File: src/rtl/cpu_mem_master.sv
// cpu_mem_master: single-outstanding initiator for the cpu_mem bus.
// A command accepted in IDLE is driven on the bus in REQ until the responder
// pulses cpu_mem_ready or the timeout counter expires, then the result is
// offered on the response channel in RSP until the client takes it.
//
// Handshake rule for both client channels (cmd_*, rsp_*): a transfer happens
// on a rising edge where valid and ready are both high; the initiator keeps
// valid and its payload stable until that edge, and ready never depends
// combinationally on valid.
module cpu_mem_master #(
   parameter int ADDR_WIDTH = 32,
   parameter int DATA_WIDTH = 64,
   parameter int TIMEOUT    = 255
) (
   input  logic                  sys_clk,
   input  logic                  sys_rst_n,
   input  logic                  cmd_valid,
   output logic                  cmd_ready,
   input  logic                  cmd_write,
   input  logic [ADDR_WIDTH-1:0] cmd_addr,
   input  logic [DATA_WIDTH-1:0] cmd_wdata,
   output logic                  rsp_valid,
   input  logic                  rsp_ready,
   output logic                  rsp_write,
   output logic                  rsp_err,
   output logic [DATA_WIDTH-1:0] rsp_rdata,
   output logic                  cpu_mem_valid,
   output logic                  cpu_mem_write,
   output logic [ADDR_WIDTH-1:0] cpu_mem_addr,
   output logic [DATA_WIDTH-1:0] cpu_mem_wdata,
   input  logic [DATA_WIDTH-1:0] cpu_mem_rdata,
   input  logic                  cpu_mem_ready,
   output logic                  busy,
   output logic [7:0]            err_cnt,
   output logic [1:0]            dbg_state
);

   typedef enum logic [1:0] {
      IDLE = 2'd0,
      REQ  = 2'd1,
      RSP  = 2'd2
   } state_t;

   // Counter value on the last cycle the request may stay unanswered.
   localparam logic [15:0] TMO_LAST = 16'(TIMEOUT - 1);

   state_t                state_q, state_d;
   logic [15:0]           cnt_q, cnt_d;
   logic                  write_q, write_d;
   logic [ADDR_WIDTH-1:0] addr_q, addr_d;
   logic [DATA_WIDTH-1:0] wdata_q, wdata_d;
   logic [DATA_WIDTH-1:0] rdata_q, rdata_d;
   logic                  err_q, err_d;
   logic [7:0]            err_cnt_q, err_cnt_d;
   // Low while in reset and for the first cycle after release, so that
   // cmd_ready reads 0 during reset and rises on the first clock after it.
   logic                  live_q;

   // State and datapath registers; reset drops any in-flight transaction.
   always_ff @(posedge sys_clk or negedge sys_rst_n) begin
      if (!sys_rst_n) begin
         state_q   <= IDLE;
         cnt_q     <= '0;
         write_q   <= 1'b0;
         addr_q    <= '0;
         wdata_q   <= '0;
         rdata_q   <= '0;
         err_q     <= 1'b0;
         err_cnt_q <= '0;
         live_q    <= 1'b0;
      end else begin
         state_q   <= state_d;
         cnt_q     <= cnt_d;
         write_q   <= write_d;
         addr_q    <= addr_d;
         wdata_q   <= wdata_d;
         rdata_q   <= rdata_d;
         err_q     <= err_d;
         err_cnt_q <= err_cnt_d;
         live_q    <= 1'b1;
      end
   end

   // Next-state logic: accept in IDLE, wait for ready or timeout in REQ,
   // hold the response in RSP. Inputs outside their state are ignored.
   always_comb begin
      state_d   = state_q;
      cnt_d     = cnt_q;
      write_d   = write_q;
      addr_d    = addr_q;
      wdata_d   = wdata_q;
      rdata_d   = rdata_q;
      err_d     = err_q;
      err_cnt_d = err_cnt_q;
      case (state_q)
         IDLE: begin
            if (live_q && cmd_valid) begin
               write_d = cmd_write;
               addr_d  = cmd_addr;
               wdata_d = cmd_wdata;
               cnt_d   = '0;
               state_d = REQ;
            end
         end
         REQ: begin
            // Ready is checked first so it wins over a coincident timeout.
            if (cpu_mem_ready) begin
               rdata_d = write_q ? '0 : cpu_mem_rdata;
               err_d   = 1'b0;
               state_d = RSP;
            end else if (cnt_q == TMO_LAST) begin
               rdata_d = '0;
               err_d   = 1'b1;
               if (err_cnt_q != 8'hFF) begin
                  err_cnt_d = err_cnt_q + 8'd1;
               end
               state_d = RSP;
            end else begin
               cnt_d = cnt_q + 16'd1;
            end
         end
         RSP: begin
            if (rsp_ready) begin
               state_d = IDLE;
            end
         end
         default: begin
            state_d = IDLE;
         end
      endcase
   end

   // Outputs are decoded from registers only.
   always_comb begin
      cmd_ready     = live_q && (state_q == IDLE);
      cpu_mem_valid = (state_q == REQ);
      rsp_valid     = (state_q == RSP);
      cpu_mem_write = write_q && (state_q == REQ);
      cpu_mem_addr  = addr_q;
      cpu_mem_wdata = wdata_q;
      rsp_write     = write_q && (state_q == RSP);
      rsp_err       = err_q;
      rsp_rdata     = rdata_q;
      busy          = (state_q != IDLE);
      err_cnt       = err_cnt_q;
      dbg_state     = state_q;
   end

endmodule

File: config.mk
export PLATFORM = asap7
export DESIGN_NAME = cpu_mem_master
export DESIGN_NICKNAME = d
export VERILOG_FILES = /design/src/rtl/cpu_mem_master.sv
export SDC_FILE = /design/constraint.sdc
export NUM_CORES = 1
export LEC_CHECK = 0
export ABC_AREA = 1
export BUFFER_PORTS_ARGS = -buffer_cell BUFx2_ASAP7_75t_R
export CELL_PAD_IN_SITES_DETAIL_PLACEMENT = 1
export CELL_PAD_IN_SITES_GLOBAL_PLACEMENT = 2
export CORE_ASPECT_RATIO = 1.1
export CORE_UTILIZATION = 30
export CORNER = WC
export CTS_CLUSTER_DIAMETER = 30
export DETAILED_ROUTE_END_ITERATION = 8
export GPL_TIMING_DRIVEN = 1
export HOLD_SLACK_MARGIN = 8.0
export PLACE_DENSITY_LB_ADDON = 0.1
export SYNTH_ARGS = -nofsm -noshare
export SYNTH_HDL_FRONTEND = slang
export SYNTH_SLANG_ARGS = --single-unit
File: constraint.sdc
# times in ps, capacitances in fF
create_clock -name sys_clk -period 440 [get_ports sys_clk]
set_clock_uncertainty 20 [all_clocks]
set_input_delay 88 -clock sys_clk [delete_from_list [all_inputs] [get_ports sys_clk]]
set_output_delay 88 -clock sys_clk [all_outputs]
set_load 5 [all_outputs]
After elaboration in Yosys (flattened, before gate mapping) --
Cells that the tools add are included.
Storage, ports and cells: word-level logic and storage cells 48, input bits 166, output and inout bits 177, register bits after elaboration 189
Operators by class: equal/unequal tests 9, bitwise gates (word level) 1, reductions and logical operators 13, add/subtract/negate cells 2, muxes and demuxes 14
Operators with widths (count):
- 2-to-1 mux 64 bit | 3
- 2-to-1 mux 16 bit | 3
- case mux 16 bit (2 select lines) | 1
- adder 16 x 1 -> 16 bit, second input constant | 1
- equality test 16 x 8 -> 1 bit, second input constant | 1
- adder 8 x 1 -> 8 bit, second input constant | 1
- 2-to-1 mux 2 bit | 4
- inequality test 8 bit, second input constant | 1
- AND reduction 4 bit | 2
- inequality test 2 bit, second input constant | 3
- case mux 2 bit (3 select lines) | 1
- nonzero test 2 bit | 3
- logical AND 1 bit | 4
- AND reduction 2 bit | 2
- inequality test 3 x 1 -> 1 bit, second input constant | 1
- AND reduction 3 bit | 1
- equality test 2 x 1 -> 1 bit, second input constant | 1
- equality test 2 bit, second input constant | 1
- zero test 2 bit | 1
- 2-to-1 mux 1 bit | 2
- inequality test 2 x 1 -> 1 bit, second input constant | 1
- NOT 1 bit | 1

Logic depth before layout (Yosys ltp) --
Gate-level depths: netlist (run 1).
word-level depth 4, gate-level depth with buffers 10, mapped depth without buffers 8

Least setup slack after synthesis (run 1) --
OpenSTA, ideal clock, no wires.
path type flip-flop to flip-flop, start reg state_q[0], in the netlist dbg_state[0], end reg addr_q[0], in the netlist cpu_mem_addr[0], required time 385.0 ps, clock period less this slack 455.8 ps, data arrival time 400.8 ps, slack -15.8 ps, stages on the path, launching flop included 8, setup time 35.0 ps, buffers on the path 2, path through DFFASRHQNx1 -> NAND2x2 -> NOR2x2 -> AND2x4 -> INVx4 -> BUFx4f -> BUFx4f -> AO21x1
Between the ends: cells in the longest elaborated chain, start to end 2
RTL lines:
- start: declaration | RTL line 47 | state_t state_q, state_d;
- start signal: assignment | RTL line 72 | state_q <= state_d;
- zero test 2 bit | RTL line 95 | case (state_q)
- AND reduction 2 bit (no source line)
- end signal: assignment | RTL line 75 | addr_q <= addr_d;
- end: declaration | RTL line 50 | logic [ADDR_WIDTH-1:0] addr_q, addr_d;
Every way passes these cells. A chain may end at the register's enable or synchronous reset.

Final worst setup path (run 1) --
start reg state_q[0], in the netlist dbg_state[0], end reg rdata_q[42], in the netlist rsp_rdata[42]
Between the ends: cells in the longest elaborated chain, start to end 2
RTL lines:
- equality test 2 x 1 -> 1 bit | RTL line 95
- AND reduction 2 bit (no source line)
- end signal: assignment | RTL line 77 | rdata_q <= rdata_d;
- end: declaration | RTL line 52 | logic [DATA_WIDTH-1:0] rdata_q, rdata_d;
Every way passes these cells.

==> results of run 1 <==
power by group through the flow:
| stage | clock network, W | logic, W | registers [W] |
|---|---|---|---|
| 3_3_place_gp | 0 | 0.00101 | 0.000643 |
| 3_5_place_dp | 0 | 0.00101 | 0.000645 |
| 5_1_grt | 0.000430 | 0.00112 | 0.000645 |
| 2_1_floorplan | 0 | 0.000719 | 0.000642 |
| 6_report | 0.000409 | 0.00107 | 0.000636 |
| 4_1_cts | 0.000417 | 0.00105 | 0.000637 |
tightest hold or removal path: cells and delay by family:
family	cells	cell delay, ps
buffers and inverters	3	53
AOI/OAI and AO/OA	1	32
cell usage in the layout (no fill, tap or decap), drive strengths merged:
cell type	synthesis	final
XNOR2	1	1
AO21	171	171
AOI21	17	17
INV	196	200
OR3	1	1
AND2	13	13
TIEHI	1	190
OAI21	15	15
AO22	1	1
XOR2	6	6
NOR2	44	45
NAND2	50	50
DFFASRHQN	189	189
NAND3	5	5
AND3	105	105
NOR3	6	6
OA21	1	1
AND4	64	64
BUF	66	615
cells by family (layout without fill, tap and decap cells):
group | count (synthesis) | count (layout) | synth area share
xor gates and xnor gates | 7 | 7 | 0.00836
DFF | 189 | 189 | 0.533
and+or+nand+nor | 288 | 289 | 0.205
other | 1 | 190 | 0.000326
AOI/OAI and AO/OA | 205 | 205 | 0.146
buffers and inverters | 262 | 815 | 0.107
stage by stage:
stage	worst slack [ps]	setup TNS [ps]	hold slack [ps]
3_3_place_gp	15.9	0	80.1
5_1_grt	-40.8	-2563	13.4
3_5_place_dp	13.6	0	81.0
6_report	-30.9	-1390	16.8
2_1_floorplan	-12.6	-632	39.8
4_1_cts	-34.4	-860	10.1
state kept, by name, indices dropped and copies added (netlist names):
signal and count:
rsp_err 1, cnt_q 16, rsp_rdata 64, cpu_mem_wdata 64, live_q 1, cpu_mem_addr 32, err_cnt 8, dbg_state 2
write_q 1
layout make-up:
| class | instances | area, um2 | share of cell area |
|---|---|---|---|
| Clock inverter | 4 | 0.321 | 0.00164 |
| Tap cell | 162 | 4.72 | 0.0242 |
| Tie cell | 190 | 8.31 | 0.0425 |
| Timing Repair Buffer | 589 | 46.5 | 0.238 |
| Inverter | 196 | 8.85 | 0.0453 |
| Multi-Input combinational cell | 501 | 48.5 | 0.248 |
| Clock buffer | 26 | 6.63 | 0.0339 |
| Sequential cell | 189 | 71.6 | 0.366 |
worst paths after layout:
check / startpoint / slack [ps] / to
max: dbg_state[0] / -31 / rsp_rdata[42]
min: rsp_ready / 17 / dbg_state[1]
max reg2reg: dbg_state[0] / -31 / rsp_rdata[42]
min reg2reg: rsp_rdata[6] / 81 / rsp_rdata[6]
max in group asynchronous: sys_rst_n / 292 / cpu_mem_wdata[21]
min in group asynchronous: sys_rst_n / 20 / err_cnt[1]
timing repair:
| item | CTS | global route |
|---|---|---|
| setup buffers | 9 | 8 |
| hold buffers | 164 | 0 |
| pin swaps | 9 | 13 |
| cloned | 0 | 3 |
| endpoints found under the hold margin | 211 | 0 |
| setup endpoints to repair | 8 | 170 |
routing by layer:
layer	vias to the layer above	track usage	wire, um
M7	-	0	0
M6	0	0	0
M5	0	0.0366	235
M4	214	0.0324	353
M3	619	0.183	1990
M2	6488	0.210	1640
M1	4328	-	-
==> results.tsv, run 1 <==
stage	metric	value	unit
status	outcome	finished, violations left	
status	failing checks	negative setup slack	
die	die area	537	um2
final_layout	# diodes	0	
sta	Peak Freq	2120	MHz
yosys	#FFs+latches synth	189	
detailed_routing	via/cell ratio	6.27	
yosys	Gate Count Post-Synth	952	
sta	pins over their slew limit	0	
clock_tree	clock root buffer	BUFx8	
detailed_routing	wirelength, routed	4220	um
power_and_ir_drop	Comb power frac	0.506	
clock_tree	clk sink count	189	
placement	Post-DP HPWL	2990	um
yosys	Seq/Total Area, Yosys	0.533	
die	CORE AREA	441	um2
die	standard-cell row count	81	
critical_path	CP Depth	9	
final_layout	non-filler cells in the finished layout	1857	
critical_path	Largest delay share family, worst path	buffers and inverters	
yosys	leading cell types by count after synthesis	INVx1 (190), DFFASRHQNx1 (189), AO21x1 (121)	
sta	worst slew pin tran	262	ps
hold_path	hold path depth	4	
final_layout	Final Cell Area	195	um2
detailed_routing	count of antenna-violating nets left after detailed routing	0	
yosys	Synth top area share	0.533	
sta	RSZ-0062 raised after global routing	true	
critical_path	CP required	500	ps
die	Die Ht	24.2	um
die	Die W	22.2	um
sta	hold violation total from the final report	0	
sta	worst rel slew slack	0.182	
detailed_routing	drt first-iter violations	170	
power_and_ir_drop	P_int	0.00124	W
critical_path	Worst Path Buf+Inv	5	
clock_tree	TritonCTS buffer count	17	
yosys	post-synth top area cell	DFFASRHQNx1	
placement	Placer Congestion	0.557	
die	I/O pin count	343	
global_routing	largest net degree at the start of global routing	65	
yosys	Mapped Area	134	um2
yosys	asr flop ratio synth	1.00	
clock_tree	TritonCTS clock tree	done	
global_routing	Tot GR Track Use	0.0937	
global_routing	first-pass GRT wire length	6250	um
detailed_routing	Via Count	11649	
power_and_ir_drop	Power, Total	0.00211	W
yosys	Netlist cell types	30	
critical_path	Slowest-stage cell, CP	DFFASRHQNx1	
power_and_ir_drop	switching share of total power	0.414	
global_routing	vias in the first global route	11095	
run	max-cap check violation count	0	
clock_tree	clock tree buffer depth	2	
power_and_ir_drop	Peak VDD IR	5120	uV
final_layout	Nets	1850	
detailed_routing	DRT Pass-1 Iters	3	
sta	Tcrit/Tclk final	1.07	
final_layout	Layout Utilization	0.444	
critical_path	worst-path fanout max	6	
detailed_routing	DRC viols	0	
critical_path	critical path class	register to register	
die	starting density of the core	0.305	
detailed_routing	DR WL/cell	2.27	um
yosys	ranking of synthesized cells by area	DFFASRHQNx1 (53%), AO21x1 (7.9%), AND3x1 (6.8%), INVx1 (6.2%), AND4x1 (4.9%)	
clock_tree	Worst-path clk slew	19	ps
global_routing	gr ovfl total	0	
sta	final setup vio count	88	
yosys	synth warn	1	
placement	placement-stage cell area	173	um2
yosys	count leader, synth	INVx1	
critical_path	crit end category	register	
sta	fin crit period	471	ps
critical_path	crit-path max cell delay	106	ps
clock_tree	H-tree levels	4	
critical_path	crit-path cells	BUFx3 > INVx3 > BUFx6f > AND3x4 > OAI21x1 > NAND2x2 > BUFx3 > BUFx6f > AO21x2	
placement	total placed cells including tap cells	1644	
power_and_ir_drop	Leakage	2110	nW
critical_path	startpoint types	register	
critical_path	CP arrival	531	ps
final_layout	Layout Area Growth over Synthesis	45.5	%
final_layout	filler cell count	3042	
sta	Final WS setup	-30.9	ps
power_and_ir_drop	Reg power frac	0.301	
hold_path	Worst Hold Class	primary input to register	
power_and_ir_drop	power density over the cells	10800	nW/um2
clock_tree	Clock Latency Late Sink	115	ps
placement	I/O Buffers	342	
power_and_ir_drop	Sw Pwr	0.000874	W
yosys	Most used DFF post-synth	DFFASRHQNx1	
power_and_ir_drop	Clk pwr share	0.193	
yosys	syn avg cell area	0.141	um2
critical_path	Worst R2R Path Depth	9	
final_layout	share of cells above drive strength 1	0.417	
Note: power is estimated with default switching activity, not from simulation.
==> inputs of run 2 (changes only) <==
--- a/config.mk
+++ b/config.mk
@@ -5,12 +5,11 @@
 export SDC_FILE = /design/constraint.sdc
 export NUM_CORES = 1
 export LEC_CHECK = 0
-export ABC_AREA = 1
 export BUFFER_PORTS_ARGS = -buffer_cell BUFx2_ASAP7_75t_R
 export CELL_PAD_IN_SITES_DETAIL_PLACEMENT = 1
 export CELL_PAD_IN_SITES_GLOBAL_PLACEMENT = 2
 export CORE_ASPECT_RATIO = 1.1
-export CORE_UTILIZATION = 30
+export CORE_UTILIZATION = 29
 export CORNER = WC
 export CTS_CLUSTER_DIAMETER = 30
 export DETAILED_ROUTE_END_ITERATION = 8
==> run 2 against run 1 <==
Against the previous run:
- the run still ends with negative setup slack unresolved
- clock power grew 2%
- sequential share of layout area grew 0.24 points
- combinational power shrank 16%
- area after synthesis shrank 7.3%
- utilization grew 1.2 points
- via count shrank 2.6%
- total power shrank 9.4%
- critical path type is now register to output pin
- critical endpoint is now rsp_write
- highest routed layer unchanged
==> results.tsv, run 2 <==
stage	metric	value	unit	change
detailed_routing	DR WL/cell	2.23	um	-1.9%
yosys	Adder-Cell Fraction of Synth Area	0		unchanged
yosys	asr flop ratio synth	1.00		unchanged
sta	final setup vio count	168		+91%
power_and_ir_drop	Power, Total	0.00191	W	-9.4%
critical_path	CP required	332	ps	-168 ps
clock_tree	H-tree levels	4		unchanged
yosys	#FFs+latches synth	189		unchanged
global_routing	gr ovfl total	0		unchanged
final_layout	Nets	1824		-1.4%
yosys	largest family of logic cells by synthesized area	simple AND/OR/NAND/NOR gates		
final_layout	most frequent cells in the layout	BUFx2 (551), TIEHIx1 (190), DFFASRHQNx1 (189)		
detailed_routing	DRT Pass-1 Iters	5		+2
critical_path	Most common cell on crit path	BUFx3		
critical_path	startpoint types	register		
die	I/O pin count	343		unchanged
yosys	Seq/Total Area, Yosys	0.575		+0.0420
yosys	leading cell types by count after synthesis	DFFASRHQNx1 (189), INVx1 (189), AO21x1 (171)		
power_and_ir_drop	switching share of total power	0.394		-0.0191
power_and_ir_drop	Peak VDD IR	3940	uV	-23%
yosys	Synth top area share	0.575		+0.0420
critical_path	worst-path fanout max	3		-3
power_and_ir_drop	Comb power frac	0.467		-0.039
die	standard-cell row count	80		-1.2%
power_and_ir_drop	Reg power frac	0.315		+0.014
critical_path	Largest delay share family, worst path	flip-flops		
yosys	Netlist cell types	27		-10%
sta	fin crit period	481	ps	+10.5 ps
critical_path	critical path class	register to output pin		
critical_path	Slowest-stage cell, CP	DFFASRHQNx1		
yosys	syn avg cell area	0.143	um2	+1.3%
status	outcome	finished, violations left		
yosys	synth warn	1		unchanged
placement	Post-DP HPWL	2660	um	-11%
clock_tree	clock root buffer	BUFx8		
final_layout	filler cell count	2922		-3.9%
die	die area	516	um2	-3.8%
die	Die Ht	23.7	um	-1.9%
sta	pins over their slew limit	0		unchanged
status	failing checks	negative setup slack		
clock_tree	TritonCTS clock tree	done		
power_and_ir_drop	Sw Pwr	0.000755	W	-14%
detailed_routing	Via Count	11343		-2.6%
yosys	Mapped Area	125	um2	-7.3%
clock_tree	clk sink count	189		unchanged
power_and_ir_drop	power density over the cells	9860	nW/um2	-8.8%
clock_tree	Clock Latency Late Sink	115	ps	about the same
global_routing	Tot GR Track Use	0.0914		-0.00237
detailed_routing	drt first-iter violations	122		-28%
yosys	xor/xnor share of the synthesized area	0.00656		-0.00180
placement	Placer Congestion	0.541		-2.8%
die	Die W	21.8	um	-1.9%
final_layout	Final Cell Area	194	um2	-0.65%
hold_path	Worst Hold Class	primary input to asynchronous set/reset pin		
final_layout	Layout Area Growth over Synthesis	55.9	%	
placement	placement-stage cell area	164	um2	-4.9%
detailed_routing	via/cell ratio	6.20		-1.2%
critical_path	crit-path max cell delay	110	ps	+4 ps
global_routing	vias in the first global route	10513		-5.2%
critical_path	crit end category	output pin		
run	max-cap check violation count	0		unchanged
yosys	Most used DFF post-synth	DFFASRHQNx1		
sta	Post-Route Setup TNS	-3030	ps	-1640 ps
final_layout	most common cell after layout, fill and taps aside	BUFx2		
sta	Tcrit/Tclk final	1.09		+0.0238
power_and_ir_drop	Leakage	2120	nW	+0.43%
power_and_ir_drop	Clk pwr share	0.218		+0.025
yosys	post-synth top area cell	DFFASRHQNx1		
power_and_ir_drop	P_int	0.00116	W	-6.5%
placement	I/O Buffers	342		unchanged
die	CORE AREA	426	um2	-3.4%
yosys	ranking of synthesized cells by area	DFFASRHQNx1 (58%), AO21x1 (12%), AND3x1 (7.4%), INVx1 (6.6%), AND4x1 (5.6%)		
clock_tree	Worst-path clk slew	20	ps	about the same
clock_tree	TritonCTS buffer count	17		unchanged
final_layout	# diodes	0		unchanged
global_routing	largest net degree at the start of global routing	65		unchanged
critical_path	Worst Path Buf+Inv	3		-2
yosys	post-synthesis compound-gate area fraction	0.141		-0.00522
yosys	post-synthesis simple-gate area fraction	0.171		-0.0346
sta	worst slew pin tran	219	ps	-42.7 ps
yosys	Gate Count Post-Synth	871		-8.5%
clock_tree	clock tree buffer depth	2		unchanged
critical_path	CP arrival	373	ps	-158 ps
global_routing	first-pass GRT wire length	5960	um	-4.6%
critical_path	crit-path cells	BUFx3 > BUFx6f > AND3x1 > BUFx3		
die	starting density of the core	0.293		-0.0125
sta	worst rel slew slack	0.315		+0.133
sta	hold violation total from the final report	0		unchanged
detailed_routing	wirelength, routed	4080	um	-3.3%
detailed_routing	count of antenna-violating nets left after detailed routing	0		unchanged
final_layout	share of cells above drive strength 1	0.427		+0.00984
sta	RSZ-0062 raised after global routing	true		
sta	Peak Freq	2080	MHz	-2.2%
detailed_routing	DRC viols	0		unchanged
sta	Final WS setup	-41.4	ps	-10.5 ps
-- run 2: changes by cell type after synthesis, moves of 6 or more --
cell     change
AOI21x1     -17
AO21x2      -50
BUFx2       +15
OAI21x1     -11
NOR2x1      -24
OA211x2      +8
BUFx6f       -6
AO21x1      +50
AND2x2       -7
NOR3x1       -6
OR4x1        +7
BUFx3        -6
NAND2x1     -39
OR3x1       +10
-- run 2: power groups by stage --
| stage | Clock [W] | Sequential, W | Combinational, W |
|---|---|---|---|
| 2_1_floorplan | 0 | 0.000607 | 0.000563 |
| 3_3_place_gp | 0 | 0.000608 | 0.000821 |
| 3_5_place_dp | 0 | 0.000610 | 0.000819 |
| 4_1_cts | 0.000425 | 0.000603 | 0.000875 |
| 5_1_grt | 0.000438 | 0.000610 | 0.000936 |
| 6_report | 0.000417 | 0.000603 | 0.000895 |
-- run 2: worst min-delay path, stage by stage --
cell	delay, ps
BUFx2	20
BUFx8	34
BUFx6f	46
-- run 2: layer usage --
metal / up-vias / GRT usage / wire [um]
M6: 0 / 0 / 0
M2: 6283 / 0.212 / 1640
M4: 166 / 0.0403 / 397
M3: 656 / 0.171 / 1870
M1: 4238 / - / -
M5: 0 / 0.0289 / 168
M7: - / 0 / 0
-- run 2: area by class of cell --
class                   instances  area (um2)  area share
flip-flops and latches        189        71.6       0.369
repair buffers                643        53.6       0.276
multi-input cells             428        40.5       0.209
inverters                     189        8.31      0.0428
tie cells                     190        8.31      0.0428
clock buffers                  24        6.59      0.0339
well taps                     160        4.67      0.0240
clock inverters                 7       0.612     0.00315
-- run 2: kinds of logic after synthesis --
group	after synthesis
other	1
xor gates and xnor gates	5
and+or+nand+nor	229
DFF	189
buffers and inverters	255
AOI/OAI and AO/OA	192
-- run 2: path summary, 6_finish.rpt --
| kind | end | from | slack (ps) | cells after the start |
|---|---|---|---|---|
| worst min register to register | err_cnt[6] | err_cnt[7] | 76 | 1 |
| min in group sys_clk | cnt_q[3] | cmd_valid | 19 | 3 |
| max in group asynchronous | cpu_mem_wdata[8] | sys_rst_n | 281 | 3 |
| worst min-delay path | cpu_mem_wdata[14] | sys_rst_n | 13 | 3 |
| worst max register to register | cpu_mem_wdata[10] | dbg_state[1] | -36 | 10 |
| worst max-delay path | rsp_write | dbg_state[0] | -41 | 4 |
-- run 2: through the flow --
stage	util	cells	setup WS [ps]	hold WS, ps
after floorplan	-	1060	-31.9	39.8
after global placement	0.386	1565	-24.7	75.2
after detailed placement	0.386	1565	-30.5	78.5
after CTS	0.442	1784	-49.9	9.81
after global routing	0.456	1830	-58.0	9.60
final	0.456	1830	-41.4	13.2
-- run 2: timing repair --
| action | 4_1_cts | 5_1_grt |
|---|---|---|
| resized for setup | 66 | 66 |
| pin swaps | 12 | 20 |
| hold endpoints to repair | 194 | 0 |
| setup buffers | 19 | 33 |
| cloned | 3 | 15 |
| hold buffers | 166 | 0 |
| setup endpoints to repair | 31 | 191 |
==> inputs of run 3 (changes only) <==
==> constraint.sdc (replaced) <==
# times in ps, capacitances in fF
create_clock -name sys_clk -period 410 [get_ports sys_clk]
set_clock_uncertainty 20 [all_clocks]
set_input_delay 82 -clock sys_clk [delete_from_list [all_inputs] [get_ports sys_clk]]
set_output_delay 82 -clock sys_clk [all_outputs]
set_load 5 [all_outputs]
==> run 3 against run 2 <==
Against the previous run:
- the run still ends with negative setup slack unresolved
- utilization rose by 0.81 points
- design area up 1.8%
- flip-flop and latch count stayed put
- sequential share of layout area down 0.64 points
- non-clock buffer count increased by 22
- register-to-register slack got worse by 23 ps
==> results.tsv, run 3 (synthesis results as in run 2) <==
stage	metric	value	unit	change
status	outcome	finished, violations left		
status	failing checks	negative setup slack		
global_routing	gr ovfl total	0		unchanged
sta	Tcrit/Tclk final	1.14		
power_and_ir_drop	Peak VDD IR	4240	uV	+7.4%
detailed_routing	DRT Pass-1 Iters	4		-1
power_and_ir_drop	power density over the cells	10400	nW/um2	+5.7%
detailed_routing	DRC viols	0		unchanged
clock_tree	Clock Latency Late Sink	117	ps	+2 ps
clock_tree	clk sink count	189		unchanged
die	Die Ht	23.7	um	unchanged
sta	final setup vio count	195		+16%
sta	Post-Route Setup TNS	-6780	ps	-3750 ps
sta	hold violation total from the final report	0		unchanged
detailed_routing	count of antenna-violating nets left after detailed routing	0		unchanged
placement	pre-CTS WS	-58.1	ps	-27.6 ps
sta	worst slew pin tran	173	ps	-45.7 ps
final_layout	most frequent cells in the layout	BUFx2 (544), TIEHIx1 (190), DFFASRHQNx1 (189)		
critical_path	worst-path fanout max	3		unchanged
critical_path	critical path class	register to register		
detailed_routing	drt first-iter violations	174		+43%
final_layout	share of cells above drive strength 1	0.441		+0.0140
final_layout	Layout Area Growth over Synthesis	58.7	%	
clock_tree	Worst-path clk slew	20	ps	about the same
sta	Final WS setup	-58.5	ps	-17.1 ps
final_layout	filler cell count	2986		+2.2%
clock_tree	TritonCTS buffer count	17		unchanged
sta	Peak Freq	2130	MHz	
final_layout	most common cell after layout, fill and taps aside	BUFx2		
die	starting density of the core	0.293		unchanged
clock_tree	H-tree levels	4		unchanged
detailed_routing	DR WL/cell	2.22	um	-0.24%
power_and_ir_drop	Leakage	2210	nW	+4.3%
hold_path	Worst Hold Class	primary input to asynchronous set/reset pin		
die	standard-cell row count	80		unchanged
die	CORE AREA	426	um2	unchanged
critical_path	crit end category	register		
final_layout	Nets	1845		+1.2%
critical_path	CP required	471	ps	+139 ps
final_layout	# diodes	0		unchanged
global_routing	vias in the first global route	11048		+5.1%
placement	Placer Congestion	0.552		+2.0%
die	I/O pin count	343		unchanged
global_routing	first-pass GRT wire length	6180	um	+3.8%
detailed_routing	wirelength, routed	4110	um	+0.96%
sta	pins over their slew limit	0		unchanged
sta	RSZ-0062 raised after global routing	true		
run	max-cap check violation count	0		unchanged
die	Die W	21.8	um	unchanged
detailed_routing	via/cell ratio	6.16		-0.56%
critical_path	startpoint types	register		
placement	Post-DP HPWL	2810	um	+5.5%
sta	final hold slack	18.8	ps	+5.54 ps
placement	I/O Buffers	342		unchanged
die	die area	516	um2	unchanged
global_routing	Tot GR Track Use	0.0954		+0.00398
global_routing	largest net degree at the start of global routing	66		+1.5%
clock_tree	TritonCTS clock tree	done		
clock_tree	clock root buffer	BUFx8		
detailed_routing	Via Count	11415		+0.63%
sta	fin crit period	469	ps	
clock_tree	clock tree buffer depth	2		unchanged
sta	worst rel slew slack	0.458		+0.143
critical_path	CP arrival	529	ps	+156 ps
[run 3: cell types whose count changed in the layout (fill, tap and decap cells not counted), sizes merged]
cell | previous run | this run
OAI21 | 5 | 4
BUF | 667 | 690
[run 3: layout make-up]
class                   count  area (um2)  area share
clock buffers              25        6.69      0.0339
clock inverters             7       0.583     0.00295
well taps                 160        4.67      0.0236
multi-input cells         427        40.4       0.204
inverters                 189        8.47      0.0429
tie cells                 190        8.31      0.0420
repair buffers            665        56.9       0.288
flip-flops and latches    189        71.6       0.362
[run 3: repair_timing]
| item | 4_1_cts | 5_1_grt |
|---|---|---|
| setup endpoints to repair | 160 | 194 |
| hold endpoints to repair | 219 | 0 |
| setup buffers | 37 | 15 |
| hold buffers | 166 | 0 |
| pin swaps | 71 | 19 |
| gates cloned | 12 | 3 |
[run 3: final timing paths]
kind	startpoint	endpoint	slack, ps	depth (start not counted)
worst max-delay path	cnt_q[4]	cnt_q[7]	-59	7
worst min-delay path	sys_rst_n	cpu_mem_wdata[44]	19	3
worst max register to register	cnt_q[4]	cnt_q[7]	-59	7
worst min register to register	cpu_mem_addr[20]	cpu_mem_addr[20]	79	2
max in group asynchronous	sys_rst_n	cpu_mem_addr[2]	267	3
min in group sys_clk	cmd_wdata[47]	cpu_mem_wdata[47]	19	4
[run 3: metrics by stage]
stage / power, W / utilization / area [um2] / cells
floorplan: 0.00127 / - / 135 / 1060
global placement: 0.00154 / 0.391 / 167 / 1588
detailed placement: 0.00154 / 0.391 / 167 / 1588
CTS: 0.00206 / 0.456 / 194 / 1835
global route: 0.00213 / 0.464 / 198 / 1852
finish: 0.00206 / 0.464 / 198 / 1852
[run 3: critical path, stage by stage, from the launching register on]
cell,delay [ps]
DFFASRHQNx1,92
OR4x1,68
BUFx3,34
OR3x1,53
BUFx3,38
OR3x1,49
XOR2x2,52
AND2x2,28
[run 3: where the power goes]
part,internal (W),switching (W),total [W]
Combinational,0.000371,0.000590,0.000963
Sequential,0.000601,0.0000438,0.000645
Clock,0.000276,0.000175,0.000451
[run 3: routing by layer]
metal,vias up,routed length [um],GRT usage
M2,6281,1630,0.213
M7,-,0,0
M6,0,0,0
M5,0,194,0.0327
M3,665,1910,0.185
M4,190,381,0.0396
M1,4279,-,-
